### config.mk
export PLATFORM = ihp-sg13g2
export DESIGN_NAME = ctrl_pipe
export DESIGN_NICKNAME = d
export VERILOG_FILES = /design/src/rtl/ctrl_pipe.sv
export SDC_FILE = /design/constraint.sdc
export NUM_CORES = 1
export LEC_CHECK = 0
export BUFFER_PORTS_ARGS = -buffer_cell sg13g2_buf_2
export CORE_ASPECT_RATIO = 0.7
export CORE_MARGIN = 30
export CORE_UTILIZATION = 52
export DETAILED_ROUTE_END_ITERATION = 6
export GPL_ROUTABILITY_DRIVEN = 0
export HOLD_SLACK_MARGIN = 0.02
export PLACE_DENSITY = 0.81
export SYNTH_ARGS = -nofsm -noshare
export SYNTH_HDL_FRONTEND = slang
export SYNTH_SLANG_ARGS = --single-unit
export TNS_END_PERCENT = 5
### constraint.sdc
create_clock -name clk -period 1.2 [get_ports clk]
set_input_delay 0.18 -clock clk [delete_from_list [all_inputs] [get_ports clk]]
set_output_delay 0.18 -clock clk [all_outputs]
set_load 0.05 [all_outputs]
### src/rtl/ctrl_pipe.sv
// ctrl_pipe: RV32I control path. Decodes in ID, carries the control bundle
// through EX/MEM/WB, resolves branches and jumps in EX, flags illegal
// instructions and counts retired instructions.
module ctrl_pipe #(
    parameter int unsigned ALUCTRL_W  = 4,
    parameter bit          BRANCH_EXT = 1'b1,
    parameter int unsigned CNT_W      = 32
) (
    input  logic                 clk,
    input  logic                 rst_n,
    input  logic                 instr_valid_d,
    input  logic [6:0]           op_d,
    input  logic [2:0]           funct3_d,
    input  logic                 funct7b5_d,
    input  logic                 flush_e,
    input  logic                 zero_e,
    input  logic                 lt_e,
    input  logic                 ltu_e,
    output logic [2:0]           immsrc_d,
    output logic                 illegal_d,
    output logic                 illegal_seen,
    output logic                 regwrite_e,
    output logic                 memread_e,
    output logic                 alusrc_e,
    output logic                 alusrca_e,
    output logic                 jalr_e,
    output logic                 pcsrc_e,
    output logic [ALUCTRL_W-1:0] alucontrol_e,
    output logic                 regwrite_m,
    output logic                 memwrite_m,
    output logic [1:0]           resultsrc_m,
    output logic                 regwrite_w,
    output logic [1:0]           resultsrc_w,
    output logic [CNT_W-1:0]     instret
);

    localparam logic [6:0] OpR      = 7'b0110011;
    localparam logic [6:0] OpI      = 7'b0010011;
    localparam logic [6:0] OpLoad   = 7'b0000011;
    localparam logic [6:0] OpStore  = 7'b0100011;
    localparam logic [6:0] OpBranch = 7'b1100011;
    localparam logic [6:0] OpJal    = 7'b1101111;
    localparam logic [6:0] OpJalr   = 7'b1100111;
    localparam logic [6:0] OpLui    = 7'b0110111;
    localparam logic [6:0] OpAuipc  = 7'b0010111;

    localparam logic [3:0] AluAdd  = 4'b0000;
    localparam logic [3:0] AluSub  = 4'b0001;
    localparam logic [3:0] AluAnd  = 4'b0010;
    localparam logic [3:0] AluOr   = 4'b0011;
    localparam logic [3:0] AluXor  = 4'b0100;
    localparam logic [3:0] AluSlt  = 4'b0101;
    localparam logic [3:0] AluPassB = 4'b0110;
    localparam logic [3:0] AluSltu = 4'b0111;
    localparam logic [3:0] AluSll  = 4'b1000;
    localparam logic [3:0] AluSrl  = 4'b1001;
    localparam logic [3:0] AluSra  = 4'b1010;

    // Decoded bundle in ID
    logic       dec_ok;
    logic       dec_regwrite, dec_memread, dec_memwrite;
    logic [1:0] dec_resultsrc;
    logic       dec_alusrc, dec_alusrca, dec_jump, dec_jalr, dec_branch;
    logic [3:0] dec_alu;
    logic [3:0] f3_alu;
    logic       branch_f3_ok;
    logic       issue;

    // EX-only state
    logic       valid_e, memwrite_e, jump_e, branch_e;
    logic [1:0] resultsrc_e;
    logic [2:0] funct3_e;
    logic       branch_cond;

    // MEM/WB valid bits
    logic       valid_m, valid_w;

    // 000/001 always decode; 1xx only with the extended branch set
    assign branch_f3_ok = funct3_d[2] ? BRANCH_EXT : ~funct3_d[1];

    // ALU operation selected by funct3 for R and I-ALU formats
    always_comb begin
        f3_alu = AluAdd;
        case (funct3_d)
            3'b000: f3_alu = (op_d == OpR && funct7b5_d) ? AluSub : AluAdd;
            3'b001: f3_alu = AluSll;
            3'b010: f3_alu = AluSlt;
            3'b011: f3_alu = AluSltu;
            3'b100: f3_alu = AluXor;
            3'b101: f3_alu = funct7b5_d ? AluSra : AluSrl;
            3'b110: f3_alu = AluOr;
            default: f3_alu = AluAnd;
        endcase
    end

    // Main opcode decode
    always_comb begin
        dec_ok        = 1'b0;
        dec_regwrite  = 1'b0;
        dec_memread   = 1'b0;
        dec_memwrite  = 1'b0;
        dec_resultsrc = 2'b00;
        dec_alusrc    = 1'b0;
        dec_alusrca   = 1'b0;
        dec_jump      = 1'b0;
        dec_jalr      = 1'b0;
        dec_branch    = 1'b0;
        dec_alu       = AluAdd;
        immsrc_d      = 3'b000;
        case (op_d)
            OpR: begin
                dec_ok       = 1'b1;
                dec_regwrite = 1'b1;
                dec_alu      = f3_alu;
            end
            OpI: begin
                dec_ok       = 1'b1;
                dec_regwrite = 1'b1;
                dec_alusrc   = 1'b1;
                dec_alu      = f3_alu;
            end
            OpLoad: begin
                dec_ok        = 1'b1;
                dec_regwrite  = 1'b1;
                dec_memread   = 1'b1;
                dec_resultsrc = 2'b01;
                dec_alusrc    = 1'b1;
            end
            OpStore: begin
                dec_ok       = 1'b1;
                dec_memwrite = 1'b1;
                dec_alusrc   = 1'b1;
                immsrc_d     = 3'b001;
            end
            OpBranch: begin
                dec_ok     = branch_f3_ok;
                dec_branch = 1'b1;
                dec_alu    = AluSub;
                immsrc_d   = 3'b010;
            end
            OpJal: begin
                dec_ok        = 1'b1;
                dec_regwrite  = 1'b1;
                dec_resultsrc = 2'b10;
                dec_jump      = 1'b1;
                immsrc_d      = 3'b011;
            end
            OpJalr: begin
                dec_ok        = 1'b1;
                dec_regwrite  = 1'b1;
                dec_resultsrc = 2'b10;
                dec_jump      = 1'b1;
                dec_jalr      = 1'b1;
                dec_alusrc    = 1'b1;
            end
            OpLui: begin
                dec_ok       = 1'b1;
                dec_regwrite = 1'b1;
                dec_alusrc   = 1'b1;
                dec_alu      = AluPassB;
                immsrc_d     = 3'b100;
            end
            OpAuipc: begin
                dec_ok       = 1'b1;
                dec_regwrite = 1'b1;
                dec_alusrc   = 1'b1;
                dec_alusrca  = 1'b1;
                immsrc_d     = 3'b100;
            end
            default: dec_ok = 1'b0;
        endcase
    end

    assign illegal_d = instr_valid_d & ~dec_ok;
    assign issue     = instr_valid_d & dec_ok & ~flush_e;

    // ID->EX register; anything not issued enters as an all-zero bubble
    always_ff @(posedge clk or negedge rst_n) begin
        if (!rst_n) begin
            valid_e      <= 1'b0;
            regwrite_e   <= 1'b0;
            memread_e    <= 1'b0;
            memwrite_e   <= 1'b0;
            resultsrc_e  <= 2'b00;
            alusrc_e     <= 1'b0;
            alusrca_e    <= 1'b0;
            jump_e       <= 1'b0;
            jalr_e       <= 1'b0;
            branch_e     <= 1'b0;
            funct3_e     <= 3'b000;
            alucontrol_e <= '0;
        end else if (issue) begin
            valid_e      <= 1'b1;
            regwrite_e   <= dec_regwrite;
            memread_e    <= dec_memread;
            memwrite_e   <= dec_memwrite;
            resultsrc_e  <= dec_resultsrc;
            alusrc_e     <= dec_alusrc;
            alusrca_e    <= dec_alusrca;
            jump_e       <= dec_jump;
            jalr_e       <= dec_jalr;
            branch_e     <= dec_branch;
            funct3_e     <= funct3_d;
            alucontrol_e <= ALUCTRL_W'(dec_alu);
        end else begin
            valid_e      <= 1'b0;
            regwrite_e   <= 1'b0;
            memread_e    <= 1'b0;
            memwrite_e   <= 1'b0;
            resultsrc_e  <= 2'b00;
            alusrc_e     <= 1'b0;
            alusrca_e    <= 1'b0;
            jump_e       <= 1'b0;
            jalr_e       <= 1'b0;
            branch_e     <= 1'b0;
            funct3_e     <= 3'b000;
            alucontrol_e <= '0;
        end
    end

    // Branch condition from ALU flags, selected by the EX funct3
    always_comb begin
        branch_cond = 1'b0;
        case (funct3_e)
            3'b000: branch_cond = zero_e;
            3'b001: branch_cond = ~zero_e;
            3'b100: branch_cond = lt_e;
            3'b101: branch_cond = ~lt_e;
            3'b110: branch_cond = ltu_e;
            3'b111: branch_cond = ~ltu_e;
            default: branch_cond = 1'b0;
        endcase
    end

    assign pcsrc_e = valid_e & (jump_e | (branch_e & branch_cond));

    // EX->MEM and MEM->WB registers advance every cycle
    always_ff @(posedge clk or negedge rst_n) begin
        if (!rst_n) begin
            valid_m     <= 1'b0;
            regwrite_m  <= 1'b0;
            memwrite_m  <= 1'b0;
            resultsrc_m <= 2'b00;
            valid_w     <= 1'b0;
            regwrite_w  <= 1'b0;
            resultsrc_w <= 2'b00;
        end else begin
            valid_m     <= valid_e;
            regwrite_m  <= regwrite_e;
            memwrite_m  <= memwrite_e;
            resultsrc_m <= resultsrc_e;
            valid_w     <= valid_m;
            regwrite_w  <= regwrite_m;
            resultsrc_w <= resultsrc_m;
        end
    end

    // Retirement counter and sticky illegal flag
    always_ff @(posedge clk or negedge rst_n) begin
        if (!rst_n) begin
            instret      <= '0;
            illegal_seen <= 1'b0;
        end else begin
            if (valid_w) begin
                instret <= instret + CNT_W'(1);
            end
            if (illegal_d) begin
                illegal_seen <= 1'b1;
            end
        end
    end

endmodule
-- After elaboration in Yosys (flattened, before gate mapping)
Index checks and enable logic that the tools add are counted.
- bits in registers: 60
- $add $sub $neg: 1
- equality and inequality tests: 20
- muxes and demuxes: 29
- bitwise operators: 12
- reductions and logical operators: 9
- operators by type and width (operator ; count):
    32-bit by 1-bit adder with 32-bit output (second input constant) ; 1
    4-bit case mux with 7 select lines ; 1
    3-bit equality test (second input constant) ; 7
    7-bit by 6-bit equality test with 1-bit output (second input constant) ; 3
    7-bit equality test (second input constant) ; 3
    1-bit 2-to-1 mux ; 19
    7-bit by 5-bit equality test with 1-bit output (second input constant) ; 2
    3-bit case mux with 4 select lines ; 1
    4-bit case mux with 3 select lines ; 1
    8-bit OR reduction ; 1
    7-bit by 2-bit equality test with 1-bit output (second input constant) ; 1
    7-bit OR reduction ; 1
    3-bit by 1-bit equality test with 1-bit output (second input constant) ; 2
    3-bit by 2-bit equality test with 1-bit output (second input constant) ; 2
    3-bit logical NOT ; 2
    1-bit NOT ; 6
    1-bit case mux with 6 select lines ; 1
    2-bit OR reduction ; 3
    6-bit OR reduction ; 1
    1-bit AND ; 5
    2-bit 2-to-1 mux ; 2
    4-bit 2-to-1 mux ; 1
    2-bit case mux with 2 select lines ; 1
    3-bit 2-to-1 mux ; 1
    3 further kinds ; 3

-- Depth between registers and ports, before layout
Gate-level depths: netlist (run 1).
- depth in word-level cells: 6
- gate-level depth with buffers: 5
- depth with buffers taken out: 4

-- Least setup slack after synthesis (run 1)
No wires, ideal clock.
- path kind: register to register
- from: register instret[0]
- to: register instret[11]
- setup time: 130 ps
- arrival: 1166 ps
- required time: 1070 ps
- slack: -96 ps
- cell stages (with the launch flop): 6
- cell sequence: dfrbpq_1 nand4_1 nor3_2 buf_2 nand4_1 xnor2_1
- word-level cells in the longest chain between the ends: 1
- ends and longest elaborated chain (what ; line ; source):
    start, declared ; 34 ; output logic [CNT_W-1:0] instret
    start signal, assigned ; 265 ; instret <= instret + CNT_W'(1);
    32-bit by 1-bit adder with 32-bit output ; 265 ;
No other way between the ends.
A chain may end at the register's enable or synchronous reset.

-- Final worst setup path (run 1)
- from: register funct3_e[0]
- to: output pcsrc_e
- word-level cells in the longest chain between the ends: 5
- elaborated cells on any way between the ends: 10
- ends and longest elaborated chain (what ; line ; source):
    start, declared ; 72 ; logic [2:0] funct3_e;
    start signal, assigned ; 203 ; funct3_e <= funct3_d;
    3-bit equality test, or another cell as far along ; 224 ; case (funct3_e)
    1-bit case mux with 6 select lines (*) ; 224 ;
    1-bit AND (*) ; 235 ; assign pcsrc_e = valid_e & (jump_e | (branch_e & branch_cond));
    1-bit bitwise OR (*) ; 235 ;
    1-bit AND (*) ; 235 ;
    end, declared ; 27 ; output logic pcsrc_e,
Mark *: on every way between the ends. The rest lies on a longest branch, timed or not.

==> results.md, run 1 <==
- Status: finished with violations
- Failing checks: fanout limit, setup timing
- DRT Pass-1 Iters: 4
- Worst-Margin Slew: 233 ps
- Global-route wire length before repair: 13.9 mm
- Setup TNS: -95.4 ps
- #FFs+latches synth: 58
- Dpl hpwl: 7.66 mm
- Max-cap viol count: 0
- Most Used Layer, Global Route: Metal2
- Clk_skew: 3.39 ps
- I/O pins: 72
- Initial antenna violation count: 0
- CP endpoint kind: primary output
- R2r setup slk: 60 ps
- Syn avg cell area: 20.3 um2
- Number of well taps: 0
- Die W: 172 um
- Count of cell types in the netlist: 26
- Post-layout instance area: 6040 um2
- Worst Hold Launch: instr_valid_d
- Post-Place Setup Slack: -12.3 ps
- Tcrit/Tclk final: 1.08
- Vias per cell: 5.67
- Max-Slew Margin vs Limit: 0.907
- Cells after synthesis: 224
- Fmax: 772 MHz
- Clk Latency, worst-skew pair: 330 ps
- P_leak: 193 nW
- Final WS setup: -95.4 ps
- Metal2 usage: 0.125
- CTS tree: built
- WHS Path Cells: 2
- Row count: 20
- Critical path type: flip-flop to primary output
- Placed Cells incl. Taps: 329
- Final antenna-violating net count: 0
- Residual DRC: 0
- Iter 0 DRT Violations: 100
- XOR/XNOR share of the synthesized area: 0.112
- Fraction of layout cells with a size suffix above 1: 0.323
- Worst Path Required: 1020 ps
- Final net count: 368
- Max-fanout violation count: 1
- Placed cell areas: 5490 um2
- WL/cell: 26.4 um
- Initial Utilization: 0.541
- CTS sink cnt: 58
- Maximum clock path buffer count: 2
- Final setup fails: 1
- Worst R2R Path Depth: 5
- Slew Viols, Final: 0
- Overflow after GRT: 0
- Syn-to-layout area delta: 32.8%
- Die height: 138 um
- Worst hold path endpoint: illegal_seen
- GRT Overall Usage: 0.0534
- Largest net degree at the start of global routing: 17
- PD cells: 759 nW/um2
- Vias post-DR: 2,051
- Unrepaired setup endpoints after global routing: true
- R2R Path Start: instret[3]
- Cts bufs inserted: 17
- Peak VDD IR: 9.76 mV
- Number of global-route vias before repair: 2,051
- Post-synthesis mux area share: 0.00399
- R2r endpoint: instret[11]
- PortBufs: 71
- Simple-Gate Fraction of Synth Area: 0.201
- Final core utilization: 0.718
- Netlist area before placement: 4550 um2
- Grt Metal4 use: 0
- Hold Crit Class: input pin to flip-flop
- Final worst path period need: 1300 ps
- H-tree depth: 4
- Largest family of logic cells by synthesized area: simple AND/OR/NAND/NOR gates
- Root Buffer: buf_4
- Hold Vio Cnt, Final: 0
- Global Route Metal3 Usage: 0.0918
- Number of diodes: 0
- Die area: 23,800 um2
- Yosys warns: 1
- Total Routed Length: 9.54 mm
- WP data arrival: 1120 ps
- Register clock-pin slew on the reported worst setup and hold paths: 30 ps
- Sequential-to-total area share from yosys stat: 0.624
- Compound-Gate Fraction of Synth Area: 0.0375
- Worst-path fanout max: 3
- Core footprint: 8420 um2
- Syn_nets: 242
- Finished Layout Cells: 362
- Startpoint class of the critical path: flip-flop
==> layout by cell type (no fill, tap or decap), types with 14 or more instances in the layout <==
master	n
buf_2	76
dfrbpq_1	44
buf_1	39
xnor2_1	30
nand2_1	20
buf_8	18
inv_1	16
nand4_1	16
nand3_1	14
dfrbpq_2	14
==> worst max path at each step <==
stage                            from         endpoint  slack [ps]  cells past startpoint
after detailed placement      op_d[2]  alucontrol_e[3]         -10                      8
after floorplan               op_d[2]        illegal_d          -7                      4
after global placement    instret[10]      instret[31]          40                      6
after CTS                 funct3_e[0]          pcsrc_e        -110                      5
final                     funct3_e[0]          pcsrc_e        -100                      5
after global routing      funct3_e[0]          pcsrc_e        -150                      5
==> critical path, cell delays in order (launching register included) <==
cell and delay [ps]:
dfrbpq_2 210, xor2_1 120, mux2_1 120, a22oi_1 80, o21ai_1 110, buf_4 150
==> sequential cells by signal, indices dropped and copies added, names as in the netlist, 2 cells and up <==
| name | count |
|---|---|
| alucontrol_e | 4 |
| resultsrc_m | 2 |
| instret | 32 |
| funct3_e | 3 |
| resultsrc_w | 2 |
==> synthesized netlist by cell type <==
cell type,n,area [um2]
nor3_2,2,32.7
and2_1,7,63.5
nor2_1,11,79.8
a21oi_1,3,27.2
nand2b_1,7,63.5
a21o_1,1,12.7
nor4_2,1,21.8
xor2_1,5,72.6
xnor2_1,30,435
mux2_1,1,18.1
buf_2,3,27.2
buf_1,2,14.5
nand3_1,14,127
nor2b_1,2,18.1
and3_1,1,12.7
a221oi_1,3,43.5
nand3b_1,2,25.4
nand4_1,16,174
inv_1,10,54.4
nand2_1,20,145
and4_1,1,14.5
dfrbpq_1,58,2840
nor3_1,14,127
nor4_1,1,10.9
a22oi_1,3,32.5
o21ai_1,6,54.4
==> through the flow <==
stage                     total power, W  hold WS, ps
after floorplan                  0.00282          184
after global placement           0.00293          184
after detailed placement         0.00294          187
after CTS                        0.00461         21.6
after global routing             0.00472         46.5
final                            0.00459         62.7
==> logic make-up after synthesis <==
kind of cell	count (synthesis)
AOI/OAI and AO/OA	16
xor gates and xnor gates	35
buffers and inverters	15
DFF	58
muxes	1
and+or+nand+nor	99
==> per-layer routing <==
metal   wire length [um]  vias to the layer above
Metal1                 -                     1084
Metal5                 0                        -
Metal3              4490                       29
Metal4                74                        0
Metal2              4980                      938
==> cell type report <==
cell class,count,area (um2)
clock buffers,25,450
clock inverters,6,32.7
fillers,377,2380
inverters,10,54.4
multi-input cells,151,1630
flip-flops and latches,58,2870
repair buffers,112,1010
==> repair_timing <==
item | in CTS | in global routing
setup buffers | 1 | 0
pin swaps | 3 | 5
resized for setup | 2 | 6
endpoints found under the setup margin | 1 | 15
hold buffers | 0 | 1
hold endpoints to repair | 0 | 1
==> report_power, final <==
group / switching [W] / internal (W) / total [W]
sequential: 0.0000112 / 0.00266 / 0.00267
combinational: 0.000161 / 0.0000829 / 0.000244
clock: 0.000576 / 0.00109 / 0.00167
Note: power is estimated with default switching activity, not from simulation.
==> inputs of run 2 (changes only) <==
--- a/config.mk
+++ b/config.mk
@@ -8,11 +8,11 @@
 export BUFFER_PORTS_ARGS = -buffer_cell sg13g2_buf_2
 export CORE_ASPECT_RATIO = 0.7
 export CORE_MARGIN = 30
-export CORE_UTILIZATION = 52
+export CORE_UTILIZATION = 55
 export DETAILED_ROUTE_END_ITERATION = 6
 export GPL_ROUTABILITY_DRIVEN = 0
 export HOLD_SLACK_MARGIN = 0.02
-export PLACE_DENSITY = 0.81
+export PLACE_DENSITY = 0.85
 export SYNTH_ARGS = -nofsm -noshare
 export SYNTH_HDL_FRONTEND = slang
 export SYNTH_SLANG_ARGS = --single-unit
==> constraint.sdc (replaced) <==
create_clock -name clk -period 1.5 [get_ports clk]
set_input_delay 0.225 -clock clk [delete_from_list [all_inputs] [get_ports clk]]
set_output_delay 0.225 -clock clk [all_outputs]
set_load 0.05 [all_outputs]
==> results.md, run 2 (same netlist as run 1, synthesis figures left out) <==
- Final net count: 356 (-3.3%)
- Initial Utilization: 0.557 (+0.0168)
- Iter 0 DRT Violations: 78 (-22%)
- Residual DRC: 0 (unchanged)
- Largest net degree at the start of global routing: 17 (unchanged)
- CTS Hold Bufs: 0 (unchanged)
- Worst-Margin Slew: 252 ps (+18.1 ps)
- Vias post-DR: 1,962 (-4.3%)
- CTS sink cnt: 58 (unchanged)
- Setup TNS: 0 ps (+95.4 ps)
- CTS tree: built
- Core footprint: 8160 um2 (-3.0%)
- Final setup fails: 0 (-1)
- WL/cell: 27.0 um (+2.5%)
- Setup Fix Bufs, Post-CTS: 0 (-1)
- Cts bufs inserted: 17 (unchanged)
- Area of the multi-input gates: 1610 um2 (-1.2%)
- WP data arrival: 1140 ps (+20 ps)
- Worst Path Required: 1270 ps (+250 ps)
- Dpl hpwl: 7.45 mm (-2.8%)
- Global-route wire length before repair: 14.2 mm (+2.2%)
- Finished Layout Cells: 342 (-5.5%)
- PD cells: 614 nW/um2 (-19%)
- Register clock-pin slew on the reported worst setup and hold paths: 30 ps (about the same)
- Fmax: 734 MHz
- Final antenna-violating net count: 0 (unchanged)
- Critical path type: flip-flop to primary output
- P_leak: 187 nW (-2.7%)
- Hold WS: 73.4 ps (+10.8 ps)
- Hold Crit Class: input pin to flip-flop
- DRT Pass-1 Iters: 4 (unchanged)
- Die W: 169 um (-1.8%)
- Root Buffer: buf_4
- Die height: 136 um (-1.6%)
- Final worst path period need: 1360 ps
- Hold Vio Cnt, Final: 0 (unchanged)
- Die area: 23,000 um2 (-3.3%)
- CP endpoint kind: primary output
- H-tree depth: 4 (unchanged)
- Sequential cell area: 2840 um2 (-0.82%)
- Worst R2R Path Depth: 6 (+1)
- Max-cap viol count: 0 (unchanged)
- Maximum clock path buffer count: 2 (unchanged)
- GRT Overall Usage: 0.0574 (+0.00401)
- Syn-to-layout area delta: 27.4%
- Max-Slew Margin vs Limit: 0.900 (-0.00723)
- Fraction of layout cells with a size suffix above 1: 0.272 (-0.0513)
- Clk_skew: 3.82 ps (+0.427 ps)
- Max-fanout violation count: 1 (unchanged)
- I/O pins: 72 (unchanged)
- Failing checks: fanout limit
- Number of diodes: 0 (unchanged)
- Initial antenna violation count: 0 (unchanged)
- Placed Cells incl. Taps: 319 (-3.0%)
- Placed cell areas: 5370 um2 (-2.2%)
- Unrepaired setup endpoints after global routing: false
- Slew Viols, Final: 0 (unchanged)
- Row count: 20 (unchanged)
- Peak VDD IR: 6.12 mV (-37%)
- Number of well taps: 0 (unchanged)
- # fillers: 363 (-3.7%)
- Most frequent cells in the layout: buf_2, dfrbpq_1, xnor2_1
- Post-layout instance area: 5800 um2 (-4.1%)
- Overflow after GRT: 0 (unchanged)
- Clk Latency, worst-skew pair: 330 ps (about the same)
- Vias per cell: 5.74 (+1.3%)
- Tcrit/Tclk final: 0.908
- WHS Path Cells: 2 (unchanged)
- Biggest register: instret
- PortBufs: 71 (unchanged)
- Largest registers: instret (32), alucontrol_e (4), funct3_e (3)
- Startpoint class of the critical path: flip-flop
- Status: finished with violations
- Largest register FFs: 32 (unchanged)
- Worst-path fanout max: 3 (unchanged)
- Most common cell after layout, fill and taps aside: buf_2
- Total Routed Length: 9.24 mm (-3.2%)
- Number of global-route vias before repair: 2,192 (+6.9%)
-- run 2: changes by cell type in the layout (fill, tap and decap cells not counted), moves of 2 or more --
cell	delta
buf_8	-2
dfrbpq_1	+13
dfrbpq_2	-13
buf_2	-5
buf_1	-11
-- run 2: cell type report --
cell class	count	area share
clock buffers	17	0.0676
clock inverters	6	0.00563
inverters	10	0.00939
multi-input cells	151	0.278
flip-flops and latches	58	0.490
repair buffers	100	0.149
-- run 2: through the flow --
step / power, W / utilization / setup slack (ps)
floorplan: 0.00225 / - / 179
global placement: 0.00233 / 0.657 / 265
detailed placement: 0.00233 / 0.657 / 212
CTS: 0.00359 / 0.709 / 53.8
global route: 0.00366 / 0.710 / 45.2
finish: 0.00356 / 0.710 / 138
-- run 2: critical path: stages, from the launching register on --
cell and delay, ps:
dfrbpq_2 200, xor2_1 120, mux2_1 130, a22oi_1 90, o21ai_1 110, buf_4 160
-- run 2: repair_timing --
| item | in CTS | in global routing |
|---|---|---|
| endpoints found under the setup margin | 0 | 1 |
| gates resized for setup | 0 | 2 |
| hold endpoints to repair | 0 | 0 |
-- run 2: worst paths after layout --
path | startpoint | slack [ps] | endpoint
setup / recovery | funct3_e[0] | 140 | pcsrc_e
hold / removal | op_d[3] | 70 | jalr_e
max in group asynchronous | rst_n | 960 | alucontrol_e[1]
hold reg to reg | valid_m | 190 | valid_w
setup reg to reg | instret[9] | 210 | instret[31]
min in group asynchronous | rst_n | 90 | instret[26]
-- run 2: layer usage --
| layer | vias to the layer above | wire length, um | global-route usage |
|---|---|---|---|
| Metal3 | 20 | 4540 | 0.0995 |
| Metal1 | 1055 | - | - |
| Metal5 | - | 0 | 0 |
| Metal4 | 0 | 131 | 0.00161 |
| Metal2 | 887 | 4570 | 0.133 |
-- run 2: power breakdown --
part	switching, W	internal [W]	total [W]
sequential	0.0000193	0.00213	0.00214
combinational	0.000110	0.0000551	0.000165
clock	0.000434	0.000813	0.00125
total	0.000563	0.00299	0.00356
